--- config.mk ---
export PLATFORM = ihp-sg13g2
export DESIGN_NAME = led_seq_ctrl
export DESIGN_NICKNAME = d
export VERILOG_FILES = /design/src/rtl/led_seq_ctrl.sv
export SDC_FILE = /design/constraint.sdc
export NUM_CORES = 1
export LEC_CHECK = 0
export ABC_CLOCK_PERIOD_IN_PS = 2750
export BUFFER_PORTS_ARGS = -buffer_cell sg13g2_buf_2
export CAP_MARGIN = 10
export CORE_MARGIN = 22
export CORE_UTILIZATION = 55
export DETAILED_ROUTE_END_ITERATION = 12
export PLACE_DENSITY_LB_ADDON = 0.08
export SYNTH_ARGS = -nofsm -noshare
export SYNTH_HDL_FRONTEND = slang
export SYNTH_SLANG_ARGS = --single-unit
--- constraint.sdc ---
create_clock -name clk -period 2.75 [get_ports clk]
set_clock_uncertainty 0.05 [all_clocks]
set_input_delay 0.55 -clock clk [delete_from_list [all_inputs] [get_ports clk]]
set_output_delay 0.55 -clock clk [all_outputs]
set_load 0.02 [all_outputs]
--- src/rtl/led_seq_ctrl.sv ---
// led_seq_ctrl: eight-LED pattern sequencer with four modes (FILL, CHASE,
// BLINK, OFF). A DIV_W-bit prescaler, shortened by the 2-bit rate select,
// produces step strobes; each strobe advances the pattern step. LED outputs
// are active-low. mode_next cycles the mode at any time and restarts the
// pattern at step 0.
// Optional build macro: LED_SEQ_BOUNCE_EN turns CHASE into a 14-step ping-pong.
module led_seq_ctrl #(
  parameter int unsigned DIV_W = 22
) (
  input  logic       clk,
  input  logic       rst,
  input  logic       en,
  input  logic       mode_next,
  input  logic [1:0] rate,
  output logic [7:0] led,
  output logic [1:0] mode,
  output logic       tick
);

  typedef enum logic [1:0] {
    S_FILL  = 2'd0,
    S_CHASE = 2'd1,
    S_BLINK = 2'd2,
    S_OFF   = 2'd3
  } mode_t;

  mode_t            r_mode;
  mode_t            w_mode_nxt;
  logic [DIV_W-1:0] r_cnt;
  logic [DIV_W-1:0] w_cnt_nxt;
  logic [DIV_W-1:0] w_mask;
  logic [3:0]       r_step;
  logic [3:0]       w_step_nxt;
  logic [3:0]       w_step_adv;
  logic [7:0]       r_led;
  logic [7:0]       w_led_nxt;
  logic             r_tick;
  logic             w_tick_nxt;
  logic             w_strobe;
`ifdef LED_SEQ_BOUNCE_EN
  // 0 = counting up, 1 = counting down
  logic             r_dir;
  logic             w_dir_nxt;
  logic             w_dir_adv;
`endif

  // Active-low LED pattern for a given mode and step.
  function automatic logic [7:0] f_led(input mode_t m, input logic [3:0] s);
    logic [7:0] lit;
    lit = '0;
    case (m)
      S_FILL: begin
        if (!s[3]) lit = 8'hFF >> (3'd7 - s[2:0]);  // bits 0..k
        else       lit = 8'hFF << s[2:0];           // bits (k-8)..7
      end
      S_CHASE: lit = 8'h01 << s[2:0];
      S_BLINK: lit = s[0] ? 8'h00 : 8'hFF;
      default: lit = '0;
    endcase
    return ~lit;
  endfunction

  // Strobe when the low DIV_W-rate prescaler bits are all ones; OFF never steps.
  always_comb begin
    w_mask   = {DIV_W{1'b1}} >> rate;
    w_strobe = en && (r_mode != S_OFF) && ((r_cnt & w_mask) == w_mask);
  end

  // Mode FSM next state: mode_next steps through the four modes, ignoring en.
  always_comb begin
    w_mode_nxt = r_mode;
    if (mode_next) begin
      case (r_mode)
        S_FILL:  w_mode_nxt = S_CHASE;
        S_CHASE: w_mode_nxt = S_BLINK;
        S_BLINK: w_mode_nxt = S_OFF;
        default: w_mode_nxt = S_FILL;
      endcase
    end
  end

  // Step value after a strobe, wrapping at the current mode's cycle length.
  always_comb begin
    w_step_adv = r_step;
`ifdef LED_SEQ_BOUNCE_EN
    w_dir_adv  = r_dir;
`endif
    case (r_mode)
      S_FILL:  w_step_adv = r_step + 4'd1;
      S_CHASE: begin
`ifdef LED_SEQ_BOUNCE_EN
        // Turn around at each end so the ends are shown once per pass.
        if (!r_dir) begin
          if (r_step[2:0] == 3'd7) begin
            w_step_adv = 4'd6;
            w_dir_adv  = 1'b1;
          end else begin
            w_step_adv = {1'b0, r_step[2:0] + 3'd1};
          end
        end else begin
          if (r_step[2:0] == 3'd1) begin
            w_step_adv = 4'd0;
            w_dir_adv  = 1'b0;
          end else begin
            w_step_adv = {1'b0, r_step[2:0] - 3'd1};
          end
        end
`else
        w_step_adv = {1'b0, r_step[2:0] + 3'd1};
`endif
      end
      S_BLINK: w_step_adv = {3'b000, ~r_step[0]};
      default: w_step_adv = '0;
    endcase
  end

  // Datapath next state: mode_next beats a coincident strobe; en=0 freezes.
  always_comb begin
    w_cnt_nxt  = r_cnt;
    w_step_nxt = r_step;
    w_led_nxt  = r_led;
    w_tick_nxt = 1'b0;
`ifdef LED_SEQ_BOUNCE_EN
    w_dir_nxt  = r_dir;
`endif
    if (mode_next) begin
      w_cnt_nxt  = '0;
      w_step_nxt = '0;
      w_led_nxt  = f_led(w_mode_nxt, 4'd0);
`ifdef LED_SEQ_BOUNCE_EN
      w_dir_nxt  = 1'b0;
`endif
    end else if (w_strobe) begin
      w_cnt_nxt  = '0;
      w_step_nxt = w_step_adv;
      w_led_nxt  = f_led(r_mode, w_step_adv);
      w_tick_nxt = 1'b1;
`ifdef LED_SEQ_BOUNCE_EN
      w_dir_nxt  = w_dir_adv;
`endif
    end else if (en && (r_mode != S_OFF)) begin
      w_cnt_nxt = r_cnt + DIV_W'(1);
    end
  end

  // Mode state register.
  always_ff @(posedge clk) begin
    if (rst) r_mode <= S_FILL;
    else     r_mode <= w_mode_nxt;
  end

  // Prescaler, step, LED and tick registers.
  always_ff @(posedge clk) begin
    if (rst) begin
      r_cnt  <= '0;
      r_step <= '0;
      r_led  <= 8'hFE;
      r_tick <= 1'b0;
`ifdef LED_SEQ_BOUNCE_EN
      r_dir  <= 1'b0;
`endif
    end else begin
      r_cnt  <= w_cnt_nxt;
      r_step <= w_step_nxt;
      r_led  <= w_led_nxt;
      r_tick <= w_tick_nxt;
`ifdef LED_SEQ_BOUNCE_EN
      r_dir  <= w_dir_nxt;
`endif
    end
  end

  assign led  = r_led;
  assign mode = r_mode;
  assign tick = r_tick;

endmodule

--- ihp-sg13g2_excerpts/config.mk ---
# From ihp-sg13g2/config.mk (excerpt)
# The design's config.mk overrides what is set with ?=.
export DONT_USE_CELLS += \
sg13g2_lgcp_1 \
sg13g2_sighold \
sg13g2_slgcp_1 \
sg13g2_dfrbp_2
export MIN_ROUTING_LAYER    ?= Metal2
export MAX_ROUTING_LAYER    ?= Metal5
--- ihp-sg13g2_excerpts/tech.lef ---
# From ihp-sg13g2/lef/sg13g2_tech.lef (excerpt)
LAYER Metal2
  TYPE ROUTING ;
  DIRECTION VERTICAL ;
  PITCH 0.48 ;
  WIDTH 0.20 ;
END Metal2
LAYER Metal3
  TYPE ROUTING ;
  DIRECTION HORIZONTAL ;
  PITCH 0.42 ;
  WIDTH 0.20 ;
END Metal3
LAYER Metal4
  TYPE ROUTING ;
  DIRECTION VERTICAL ;
  PITCH 0.48 ;
  WIDTH 0.20 ;
END Metal4
LAYER Metal5
  TYPE ROUTING ;
  DIRECTION HORIZONTAL ;
  PITCH 0.42 ;
  WIDTH 0.20 ;
END Metal5
# From ihp-sg13g2/lef/sg13g2_stdcell.lef (excerpt)
SITE CoreSite
  CLASS CORE ;
  SIZE 0.48 BY 3.78 ;
END CoreSite
--- ihp-sg13g2_excerpts/setRC.tcl ---
# From ihp-sg13g2/setRC.tcl (excerpt)
# Resistance in kohm and capacitance in pF, per um of wire. Final timing uses extracted values instead.
set_layer_rc -layer Metal2 -resistance 2.53519E-03 -capacitance 1.69121E-04
set_layer_rc -layer Metal3 -resistance 1.54329E-03 -capacitance 1.82832E-04
set_layer_rc -layer Metal4 -resistance 6.31424E-04 -capacitance 1.66454E-04
set_layer_rc -layer Metal5 -resistance 6.84051E-04 -capacitance 8.57431E-05
set_wire_rc -signal -resistance 2.07259E-03 -capacitance 1.73072E-04
set_wire_rc -clock -resistance 2.48603E-03 -capacitance 1.44812E-04
--- ihp-sg13g2_excerpts/cells.lib ---
/* Parts of the Liberty data used for synthesis and timing (excerpt, values as in the source).
   Cells: for some kinds of gate, the type with the most total area after synthesis of the first
   run. Some cells of the worst setup path after synthesis of the first run are included. Delay
   tables are given for some arcs of that path. The other tables are samples, cut to their first
   index points. Other cells, attributes and tables are omitted. */
/* ihp-sg13g2/lib/sg13g2_stdcell_typ_1p20V_25C.lib */
library (sg13g2_stdcell_typ_1p20V_25C) {
  delay_model : table_lookup;
  capacitive_load_unit (1,pf);
  leakage_power_unit : "1pW";
  time_unit : "1ns";
  voltage_unit : "1V";
  nom_temperature : 25;
  nom_voltage : 1.2;
  operating_conditions (sg13g2_stdcell_typ_1p20V_25C) {
    process : 1;
    temperature : 25;
    voltage : 1.2;
  }
  power_lut_template (POWER_7x7ds1) {
    variable_1 : input_transition_time;
    variable_2 : total_output_net_capacitance;
  }
  lu_table_template (TIMING_DELAY_7x7ds1) {
    variable_1 : input_net_transition;
    variable_2 : total_output_net_capacitance;
  }
  power_lut_template (passive_POWER_7x1ds1) {
    variable_1 : input_transition_time;
  }
  cell (sg13g2_a21oi_1) {
    area : 9.072;
    cell_leakage_power : 114.477;
    pin (Y) {
      direction : "output";
      function : "!((A1*A2)+B1)";
    }
    pin (A1) {
      direction : "input";
      capacitance : 0.00301392;
    }
    pin (A2) {
      direction : "input";
      capacitance : 0.00304949;
    }
    pin (B1) {
      direction : "input";
      capacitance : 0.00287829;
    }
  }
  cell (sg13g2_dfrbpq_1) {
    area : 48.9888;
    cell_leakage_power : 510.516;
    pin (Q) {
      direction : "output";
      function : "IQ";
    }
    pin (CLK) {
      direction : "input";
      capacitance : 0.00276968;
      internal_power () {
        rise_power (passive_POWER_7x1ds1) {
          index_1 ("0.0186, 0.0966");
          values ( \
            "0.0110468, 0.0106605" \
          );
        }
      }
    }
    pin (D) {
      direction : "input";
      capacitance : 0.00141962;
    }
    pin (RESET_B) {
      direction : "input";
      capacitance : 0.00508666;
    }
    ff (IQ,IQN) {
      clear : "RESET_B'";
      clocked_on : "CLK";
      next_state : "D";
    }
  }
  cell (sg13g2_nand3_1) {
    area : 9.072;
    cell_leakage_power : 87.1848;
    pin (Y) {
      direction : "output";
      function : "!(A*B*C)";
      timing () {
        related_pin : "C";
        timing_sense : negative_unate;
        timing_type : combinational;
        cell_rise (TIMING_DELAY_7x7ds1) {
          index_1 ("0.0186, 0.0966, 0.174, 0.3294, 0.6408, 1.263, 2.5074");
          index_2 ("0.001, 0.0234, 0.039, 0.0648, 0.108, 0.18, 0.3");
          values ( \
            "0.0313866, 0.0958941, 0.139441, 0.211636, 0.330721, 0.53022, 0.861751", \
            "0.0617536, 0.139592, 0.184045, 0.255866, 0.375537, 0.575159, 0.906614", \
            "0.0792797, 0.175198, 0.224006, 0.298042, 0.417999, 0.617091, 0.948859", \
            "0.102656, 0.231595, 0.291776, 0.376799, 0.503878, 0.705288, 1.03718", \
            "0.132787, 0.314283, 0.394878, 0.504831, 0.656829, 0.876483, 1.21634", \
            "0.167397, 0.421963, 0.536974, 0.685804, 0.887002, 1.15827, 1.54223", \
            "0.202573, 0.555001, 0.719473, 0.935239, 1.21367, 1.58174, 2.07117" \
          );
        }
      }
    }
    pin (A) {
      direction : "input";
      capacitance : 0.00287977;
    }
    pin (B) {
      direction : "input";
      capacitance : 0.00300949;
    }
    pin (C) {
      direction : "input";
      capacitance : 0.00297917;
    }
  }
  cell (sg13g2_nor2_1) {
    area : 7.2576;
    cell_leakage_power : 82.9235;
    pin (Y) {
      direction : "output";
      function : "!(A+B)";
      internal_power () {
        related_pin : "B";
        rise_power (POWER_7x7ds1) {
          index_1 ("0.0186, 0.0966, 0.174");
          index_2 ("0.001, 0.0234, 0.039");
          values ( \
            "0.00214703, 0.00254861, 0.00255102", \
            "0.00206685, 0.00230515, 0.00233929", \
            "0.00221496, 0.00228389, 0.00230219" \
          );
        }
      }
    }
    pin (A) {
      direction : "input";
      capacitance : 0.00304068;
    }
    pin (B) {
      direction : "input";
      capacitance : 0.00291906;
    }
  }
  cell (sg13g2_nor4_2) {
    area : 21.7728;
    pin (Y) {
      direction : "output";
      function : "!(A+B+C+D)";
      timing () {
        related_pin : "B";
        timing_sense : negative_unate;
        timing_type : combinational;
        cell_rise (TIMING_DELAY_7x7ds1) {
          index_1 ("0.0186, 0.0966, 0.174, 0.3294, 0.6408, 1.263, 2.5074");
          index_2 ("0.001, 0.0468, 0.078, 0.1296, 0.216, 0.36, 0.6");
          values ( \
            "0.106402, 0.381209, 0.565723, 0.870422, 1.38039, 2.23012, 3.64633", \
            "0.131772, 0.407908, 0.592791, 0.898184, 1.40872, 2.25888, 3.6756", \
            "0.148284, 0.429142, 0.614416, 0.91995, 1.43094, 2.28123, 3.69725", \
            "0.171035, 0.469407, 0.655678, 0.961455, 1.47611, 2.32276, 3.73989", \
            "0.198486, 0.541047, 0.735455, 1.04524, 1.55715, 2.40812, 3.82583", \
            "0.229612, 0.652975, 0.869757, 1.19948, 1.724, 2.5772, 3.99471", \
            "0.283305, 0.82364, 1.08197, 1.45514, 2.02385, 2.90841, 4.33699" \
          );
        }
      }
    }
    pin (A) {
      direction : "input";
      capacitance : 0.00575888;
    }
    pin (B) {
      direction : "input";
      capacitance : 0.00571716;
    }
    pin (C) {
      direction : "input";
      capacitance : 0.00567206;
    }
    pin (D) {
      direction : "input";
      capacitance : 0.00553397;
    }
  }
  cell (sg13g2_xor2_1) {
    area : 14.5152;
    cell_leakage_power : 184.817;
    pin (X) {
      direction : "output";
      function : "(A^B)";
    }
    pin (A) {
      direction : "input";
      capacitance : 0.00574527;
    }
    pin (B) {
      direction : "input";
      capacitance : 0.00513561;
    }
  }
}
# Use of the excerpt's cells after synthesis of the first run
[synth_cells_by_type]
columns = ["cell", "count", "area_um2"]
rows = [
  ["dfrbpq_1", 37, 1812.6],
  ["nor2_1", 36, 261.3],
  ["xor2_1", 18, 261.3],
  ["nand3_1", 20, 181.4],
  ["a21oi_1", 15, 136.1],
  ["nor4_2", 1, 21.8],
  ["types not in the excerpt (24)", 104, 1037.7],
  ["all cells", 231, 3712.1],
]

# Cell delays on the worst setup path before layout of the first run
# Ideal clock, no wire load.
[synth_launch]
path_type = "input -> register"
port_arrival_ns = 0.5500
[synth_path_arcs]
columns = ["cell", "pins", "edge_in_out", "input_slew_ns", "load_pF", "arc_delay_ns"]
rows = [
  ["nand2_1", "B->Y", "rise->fall", 0.0000, 0.0116, 0.0719],
  ["nor4_2", "B->Y", "fall->rise", 0.0802, 0.0116, 0.1905],
  ["nand4_1", "B->Y", "rise->fall", 0.1687, 0.0074, 0.1698],
  ["buf_1", "A->X", "fall->fall", 0.1321, 0.0253, 0.1561],
  ["or4_1", "A->X", "fall->fall", 0.0864, 0.0029, 0.2163],
  ["nand3_1", "C->Y", "fall->rise", 0.0418, 0.0014, 0.0417],
]
[synth_capture]
arrival_ns = 1.3963
required_time_ns = 2.5769
slack_ns = 1.1806

==> results of run 1 <==
-- cell type report --
type / count / area [sq um]
Multi-Input combinational cell: 174 / 1750
Tie cell: 37 / 269
Clock inverter: 3 / 16.3
Clock buffer: 9 / 131
Fill cell: 350 / 2220
Timing Repair Buffer: 29 / 240
Sequential cell: 37 / 1810
Inverter: 6 / 32.7
-- layer usage --
layer | wire, um | global-route usage, %
Metal5 | 0 | 0
Metal4 | 52 | 0
Metal2 | 3180 | 14.1
Metal3 | 2540 | 8.55
-- power by group through the flow --
stage          clock network (mW)  registers [mW]  logic [mW]
6_report                    0.242           0.737      0.0606
5_1_grt                     0.269           0.737      0.0679
4_1_cts                     0.250           0.737      0.0602
3_5_place_dp                    0           0.745      0.0600
3_3_place_gp                    0           0.745      0.0593
2_1_floorplan                   0           0.749      0.0367
-- final timing paths --
kind         slack [ns]        end  depth (start not counted)      from
max reg2reg        0.87  r_step[1]                          6  r_cnt[2]
min reg2reg        0.26     led[1]                          2    led[1]
max                0.80  r_step[1]                          7        en
min                0.26     led[1]                          2    led[1]
-- cell usage after synthesis, drive strengths merged --
cell and count:
mux2 1, xnor2 8, or4 4, buf 13
nor4 2, and4 2, inv 6, or3 5
a21oi 15, nor2b 9, a22oi 3, xor2 18
o21ai 11, and2 5, tiehi 1, dfrbpq 37
nand4 9, a21o 1, nand3 20, and3 1
nand2b 5, nor3 2, nand3b 3, nand2 11
nor2 36, a221oi 1, or2 2
-- registers in the layout, indices dropped and copies added (netlist names) --
signal and cells:
tick 1, led 8, r_cnt 22, mode 2, r_step 4
-- worst max-delay path, cell delays in order --
cell     delay, ns
buf_2         0.06
nand2_1       0.10
nor4_2        0.34
nand4_1       0.48
buf_1         0.23
or4_1         0.18
a21oi_1       0.07
-- metrics by stage --
stage / instance area, sq um / utilization [%] / total power, mW
6_report: 4250 / 65.7 / 1.04
5_1_grt: 4250 / 65.7 / 1.07
4_1_cts: 4250 / 65.7 / 1.05
3_5_place_dp: 4110 / 63.4 / 0.805
3_3_place_gp: 4110 / 63.4 / 0.804
2_1_floorplan: 3970 / - / 0.785
-- cell families (layout without fill, tap and decap cells) --
group                     after synthesis  in the layout
xor gates and xnor gates               26             26
DFF                                    37             37
and+or+nand+nor                       116            116
AOI/OAI and AO/OA                      31             31
buffers and inverters                  19             47
muxes                                   1              1
other                                   1             37
==> key figures, run 1 <==
Run status
  – Status: finished clean

Worst setup path
  – Startpoint types: input pin
  – WP data arrival: 1.99 ns
  – WP data required: 2.79 ns
  – Crit path kind: in -> reg
  – Worst-path fanout max: 8
  – Crit. End Element: flip-flop

Floorplanning
  – Core area: 6480 sq um
  – IO Pins: 17
  – Well Taps: 0
  – Initial Util: 57.3%
  – Die Y: 126 um
  – Row cnt: 21
  – Die X: 126 um
  – Die area: 15,900 sq um

Power
  – Sw Ratio: 15.9%
  – Leakage: 152 nW
  – Int Pwr: 0.875 mW
  – Clock share of power: 23.3%
  – Reg power frac: 70.9%
  – Peak supply drop: 1800 uV
  – Power density over cell area: 244 nW/um^2
  – Combinational power share: 5.8%
  – Switch Pwr: 0.165 mW

Clock network
  – Hold Buf Count CTS: 0
  – H-tree Lvls: 3
  – CTS Buffer Depth: 2
  – CTS tree: built
  – Worst-path clk slew: 0.04 ns
  – Post-cts resize count: 0
  – Total CTS buffers: 9
  – Clock Root Buffer: buf_4
  – Clock latency on the worst-skew pair: 0.22 ns
  – Clock Sink Count: 37
  – Post-CTS Setup Inserts: 0

Logic synthesis
  – Simple-Gate Fraction of Synth Area: 28.6%
  – Seq/Total Area, Yosys: 48.8%
  – Flops & latches, synth: 37
  – Post-synthesis xor/xnor area fraction: 10.2%
  – Synth warn: 1
  – Cell Area, Synth: 3710 sq um
  – Syn Area/Cell: 16.1 sq um
  – Post-synthesis mux area share: 0.489%
  – Yosys top cell by area: dfrbpq_1
  – Post-Syn Instances: 231
  – Compound-Gate Fraction of Synth Area: 7.96%
  – Yosys cell types: 30
  – Most area-consuming cells after synthesis: dfrbpq_1, nor2_1, xor2_1, nand3_1, a21oi_1
  – Share of the synthesized area in the top cell type: 48.8%
  – Largest family of logic cells by synthesized area: simple AND/OR/NAND/NOR gates

Layout
  – Most frequent cells in the layout: dfrbpq_1, tiehi, nor2_1
  – P&R area growth vs syn: 14.6%
  – Final Non-Filler Cells: 295
  – Layout net count: 300
  – Ant diodes: 0
  – Share of cells above drive strength 1: 8.81%

Job
  – Max_cap viols: 0

STA
  – Least-Margin Pin Slew: 0.430 ns
  – Worst hold slack: 0.264 ns
  – RSZ-0062 raised after global routing: false
  – Pins Over Slew Limit: 0
  – Setup WS post-layout: 0.797 ns
  – Endpoints failing hold: 0
  – Final period utilization: 71.0%
  – Max-fanout violation count: 0
  – Sum Neg Setup Slack: 0 ns
  – Max Freq: 0.512 GHz
  – Tmin final: 1.95 ns
  – Slew HR: 82.8%
  – Setup violators final: 0

Drt
  – Post-DRT Antenna Nets: 0
  – Vias per inst: 5.54
  – Post-Route WL: 5770 um
  – Router iterations before antenna repair: 4
  – DR iter-0 viols: 80
  – Vias: 1,633
  – Routed len/inst: 19.6 um
  – Drt drc: 0

Place
  – DP Worst Slack: 0.583 ns
  – Port Buffer Count: 16
  – GP Congestion: 0.477
  – Dpl cells: 283
  – Detailed Place HPWL: 4440 um

Global routing
  – Vias in the first global route: 1,796
  – Largest net degree at the start of global routing: 9
  – Initial antenna violation count: 0
  – Grt ovf: 0
  – First-pass GRT wire length: 9840 um
  – Total track usage: 5.49%

Hold path
  – Worst min path class: reg -> reg
No activity file was read; power rests on OpenSTA's default activity.
==> run 2, diff against run 1 <==
--- a/config.mk
+++ b/config.mk
@@ -5,11 +5,11 @@
 export SDC_FILE = /design/constraint.sdc
 export NUM_CORES = 1
 export LEC_CHECK = 0
-export ABC_CLOCK_PERIOD_IN_PS = 2750
+export ABC_CLOCK_PERIOD_IN_PS = 1600
 export BUFFER_PORTS_ARGS = -buffer_cell sg13g2_buf_2
 export CAP_MARGIN = 10
 export CORE_MARGIN = 22
-export CORE_UTILIZATION = 55
+export CORE_UTILIZATION = 53
 export DETAILED_ROUTE_END_ITERATION = 12
 export PLACE_DENSITY_LB_ADDON = 0.08
 export SYNTH_ARGS = -nofsm -noshare
==> constraint.sdc (replaced) <==
create_clock -name clk -period 1.6 [get_ports clk]
set_clock_uncertainty 0.05 [all_clocks]
set_input_delay 0.32 -clock clk [delete_from_list [all_inputs] [get_ports clk]]
set_output_delay 0.32 -clock clk [all_outputs]
set_load 0.02 [all_outputs]
==> run 2 against run 1 <==
  * Total power grew 73%
  * Die area up 2.4%
  * Largest cell class unchanged
  * Non-clock buffer count up 8
  * Clock power grew 74%
  * Critical endpoint is now r_cnt[18]
  * Worst setup slack worse by 0.64 ns
  * Highest routed layer unchanged
  * Sequential share of layout area shrank 0.66 points
==> key figures, run 2 (same netlist as run 1, synthesis figures left out) <==
Hold path
  – Worst min path class: in -> reg

Layout
  – P&R area growth vs syn: 16.4%
  – Total area of sequential cells: 1810 sq um
  – Fill count: 353
  – Share of cells above drive strength 1: 9.24%
  – Biggest register: r_cnt
  – Max FFs per register: 22
  – Layout net count: 308
  – Ant diodes: 0
  – Multi-input gate area: 1750 sq um
  – Most frequent cells in the layout: dfrbpq_1, tiehi, nor2_1

Global routing
  – Largest net degree at the start of global routing: 9
  – Total track usage: 5.23%
  – Initial antenna violation count: 0
  – Vias in the first global route: 1,744
  – First-pass GRT wire length: 9540 um
  – Grt ovf: 0

Worst setup path
  – Worst-path fanout max: 7
  – Worst R2R End: r_cnt[18]
  – Crit path kind: reg -> reg
  – Critical Path End: r_cnt[18]
  – Reg2reg setup slack: 0.16 ns
  – Startpoint types: flip-flop
  – CP startpoint: r_cnt[6]
  – Crit. End Element: flip-flop
  – WP data arrival: 1.49 ns
  – WP data required: 1.65 ns
  – FF-to-FF path depth: 7
  – Reg-to-Reg Start: r_cnt[6]

Place
  – Port Buffer Count: 16
  – GP Congestion: 0.479
  – Detailed Place HPWL: 4400 um

Clock network
  – Clock latency on the worst-skew pair: 0.22 ns
  – CTS Buffer Depth: 2
  – Post-cts resize count: 0
  – Clock Root Buffer: buf_4
  – Clock Sink Count: 37
  – H-tree Lvls: 3
  – Total CTS buffers: 9
  – Worst-path clk slew: 0.04 ns
  – Hold Buf Count CTS: 0
  – Post-CTS Setup Inserts: 0
  – CTS tree: built

Floorplanning
  – Row cnt: 21
  – Well Taps: 0
  – Initial Util: 56.0%
  – IO Pins: 17
  – Die area: 16,300 sq um
  – Core area: 6630 sq um
  – Die X: 128 um
  – Die Y: 128 um

Drt
  – Vias: 1,669
  – Router iterations before antenna repair: 4
  – Post-Route WL: 5720 um
  – Routed len/inst: 18.9 um
  – Drt drc: 0
  – DR iter-0 viols: 57
  – Vias per inst: 5.51
  – Post-DRT Antenna Nets: 0

Power
  – Power density over cell area: 415 nW/um^2
  – Combinational power share: 6.1%
  – Switch Pwr: 0.289 mW
  – Peak supply drop: 4570 uV
  – Reg power frac: 70.4%
  – Int Pwr: 1.51 mW
  – Leakage: 159 nW
  – Sw Ratio: 16.1%
  – Clock share of power: 23.5%

STA
  – Max Freq: 0.694 GHz
  – Setup violators final: 0
  – Least-Margin Pin Slew: 0.240 ns
  – Final period utilization: 90.1%
  – Max-fanout violation count: 0
  – Endpoints failing hold: 0
  – Pins Over Slew Limit: 0
  – Slew HR: 90.4%
  – RSZ-0062 raised after global routing: false
  – Worst hold slack: 0.226 ns
  – Tmin final: 1.44 ns
  – Sum Neg Setup Slack: 0 ns

Run status
  – Status: finished clean

Job
  – Max_cap viols: 0
[run 2: cell count changes in the layout (fill, tap and decap cells not counted), sizes merged]
cell	delta
buf	+8
[run 2: worst min-delay path by stage]
stage                     end  slack [ns]  depth (start not counted)      start
floorplan           r_cnt[21]        0.24                          2  r_cnt[21]
detailed placement     led[7]        0.26                          2     led[7]
finish                mode[0]        0.23                          2        rst
global route          mode[0]        0.22                          2        rst
global placement     r_cnt[0]        0.26                          2   r_cnt[0]
CTS                   mode[0]        0.21                          2        rst
[run 2: area by class of cell]
type	count	share of cell area, %
tie	37	6.21
inverter	6	0.756
sequential	37	41.9
clock buffer	9	3.02
clock inverter	3	0.378
multi-input combinational	174	40.6
timing repair buffer	37	7.09
[run 2: power by group through the flow]
stage               combinational (mW)  sequential (mW)  clock, mW
finish                           0.110             1.26      0.422
global route                     0.123             1.26      0.473
CTS                              0.109             1.26      0.436
detailed placement               0.109             1.28          0
global placement                 0.108             1.28          0
floorplan                       0.0630             1.29          0
[run 2: critical path, cell delays in order (launching register included)]
cell and delay, ns:
dfrbpq_1 0.23, nand4_1 0.21, nor4_2 0.15, buf_1 0.19
buf_1 0.16, nand4_1 0.16, xor2_1 0.13, nor2_1 0.05
[run 2: routing by layer]
layer   wire (um)  track usage [%]  part of all wire (%)  up-vias
Metal1          -                -                     -      926
Metal2       3090             13.5                    54      723
Metal3       2530             8.08                    44       20
Metal4        107                0                   1.9        0
Metal5          0                0                     0        -
[run 2: metrics by stage]
stage / cells / util (%) / setup slack [ns] / area (sq um) / total power, mW
4_1_cts: 303 / 65.2 / 0.145 / 4320 / 1.81
3_3_place_gp: 291 / 63.0 / 0.140 / 4170 / 1.39
5_1_grt: 303 / 65.2 / 0.0434 / 4320 / 1.86
6_report: 303 / 65.2 / 0.159 / 4320 / 1.80
2_1_floorplan: 267 / - / 0.246 / 3970 / 1.35
3_5_place_dp: 291 / 63.0 / 0.0895 / 4170 / 1.39
==> run 3, diff against run 2 <==
--- a/config.mk
+++ b/config.mk
@@ -11,7 +11,7 @@
 export CORE_MARGIN = 22
 export CORE_UTILIZATION = 53
 export DETAILED_ROUTE_END_ITERATION = 12
-export PLACE_DENSITY_LB_ADDON = 0.08
+export PLACE_DENSITY_LB_ADDON = 0.1
 export SYNTH_ARGS = -nofsm -noshare
 export SYNTH_HDL_FRONTEND = slang
 export SYNTH_SLANG_ARGS = --single-unit
==> run 3 against run 2 <==
  * Global-route usage grew 0.18 points
  * Non-clock buffer count shrank 1
  * Register-to-register slack better by 0.03 ns
  * First-iteration DRC count up 37%
  * Sequential power about the same
  * Critical path depth unchanged
  * Largest power group unchanged
  * Highest routed layer unchanged
  * Maximum frequency is 1.9% higher
==> key figures, run 3 (same netlist as run 1, synthesis figures left out) <==
Power
  – Peak supply drop: 2220 uV
  – Leakage: 159 nW
  – Power density over cell area: 414 nW/um^2

Worst setup path
  – CP Cell Sequence: nand4_1, nor4_2, buf_2, buf_1, nand4_1, xor2_1, nor2_1
  – CP bufs+invs: 2
  – Crit. End Element: flip-flop
  – CP delay by family, top: simple AND/OR/NAND/NOR gates
  – Critical Path Max Stage Delay: 0.23 ns
  – WP data arrival: 1.47 ns
  – CP most frequent cell: nand4_1
  – Startpoint types: flip-flop
  – WP data required: 1.65 ns
  – Worst-path fanout max: 7
  – CP max stage cell: dfrbpq_1
  – Crit path kind: reg -> reg

Clock network
  – CTS Buffer Depth: 2
  – Clock latency on the worst-skew pair: 0.22 ns
  – CTS tree: built
  – Clock Root Buffer: buf_4
  – Clock Sink Count: 37
  – Post-CTS Setup Inserts: 0
  – Total CTS buffers: 9
  – Hold Buf Count CTS: 0
  – H-tree Lvls: 3
  – Worst-path clk slew: 0.04 ns

STA
  – Least-Margin Pin Slew: 0.218 ns
  – Max-fanout violation count: 0
  – Sum Neg Setup Slack: 0 ns
  – Setup violators final: 0
  – Tmin final: 1.41 ns
  – Endpoints failing hold: 0
  – RSZ-0062 raised after global routing: false
  – Slew HR: 91.3%
  – Max Freq: 0.707 GHz
  – Final period utilization: 88.4%
  – Pins Over Slew Limit: 0

Global routing
  – Top Usage Layer GRT: Metal2
  – Grt ovf: 0
  – Routing usage on Metal3: 8.57%
  – Metal2 Resource Use GR: 13.7%
  – Total track usage: 5.41%
  – First-pass GRT wire length: 9770 um
  – Vias in the first global route: 1,771
  – Largest net degree at the start of global routing: 9
  – Initial antenna violation count: 0
  – Metal4 usage: 0%

Place
  – Port Buffer Count: 16
  – Detailed Place HPWL: 4400 um
  – GP Congestion: 0.468
  – Placement Cell Area: 4160 sq um

Hold path
  – Worst min path class: in -> reg

Layout
  – Most frequent cells in the layout: dfrbpq_1, tiehi, nor2_1
  – Biggest register: r_cnt
  – Ant diodes: 0
  – Share of cells above drive strength 1: 9.60%
  – P&R area growth vs syn: 16.1%
  – Cell area after layout: 4310 sq um
  – Max FFs per register: 22
  – Layout net count: 307

Floorplanning
  – Core area: 6630 sq um
  – Initial Util: 56.0%
  – Die area: 16,300 sq um
  – IO Pins: 17
  – Die X: 128 um
  – Row cnt: 21
  – Die Y: 128 um
  – Well Taps: 0

Drt
  – Router iterations before antenna repair: 4
  – Vias per inst: 5.55
  – Routed len/inst: 19.1 um
  – DR iter-0 viols: 78
  – Vias: 1,676
  – Drt drc: 0
  – Post-DRT Antenna Nets: 0
  – Post-Route WL: 5750 um

Job
  – Max_cap viols: 0

Run status
  – Status: finished clean
## run 3: cell count changes in the layout (fill, tap and decap cells not counted), sizes merged
| cell | previous run | this run |
|---|---|---|
| buf | 46 | 45 |
## run 3: metal layers
metal	wire (um)	up-vias
Metal3	2620	12
Metal1	-	924
Metal5	0	-
Metal2	3060	740
Metal4	69	0
## run 3: timing repair
action | in CTS | in global routing
setup endpoints to repair | 0 | 17
hold endpoints to repair | 0 | 0
resized for setup | 0 | 3
## run 3: where the power goes
part	switching, mW	internal (mW)	total [mW]
Clock	0.201	0.211	0.412
Combinational	0.0708	0.0375	0.108
Sequential	0.00686	1.26	1.26
## run 3: per-stage QoR
stage               utilization [%]  worst slack (ns)  hold WS, ns  total power, mW  cells
floorplan                         -             0.246        0.241             1.35    267
CTS                            64.9             0.129        0.193             1.80    302
global placement               62.7            0.0842        0.260             1.38    290
finish                         65.0             0.185        0.210             1.78    302
detailed placement             62.7            0.0545        0.257             1.38    290
global route                   65.0            0.0277        0.195             1.85    302
## run 3: layout make-up
type / count / area (sq um)
inverters: 6 / 32.7
tie cells: 37 / 269
repair buffers: 36 / 296
multi-input cells: 174 / 1750
flip-flops and latches: 37 / 1810
clock buffers: 9 / 131
fillers: 353 / 2320
clock inverters: 3 / 16.3
## run 3: worst paths after layout
check | startpoint | to | slack (ns) | depth (start not counted)
setup / recovery | r_cnt[1] | r_cnt[18] | 0.19 | 7
hold / removal | rst | mode[1] | 0.21 | 2
setup reg to reg | r_cnt[1] | r_cnt[18] | 0.19 | 7
hold reg to reg | led[4] | led[4] | 0.27 | 2
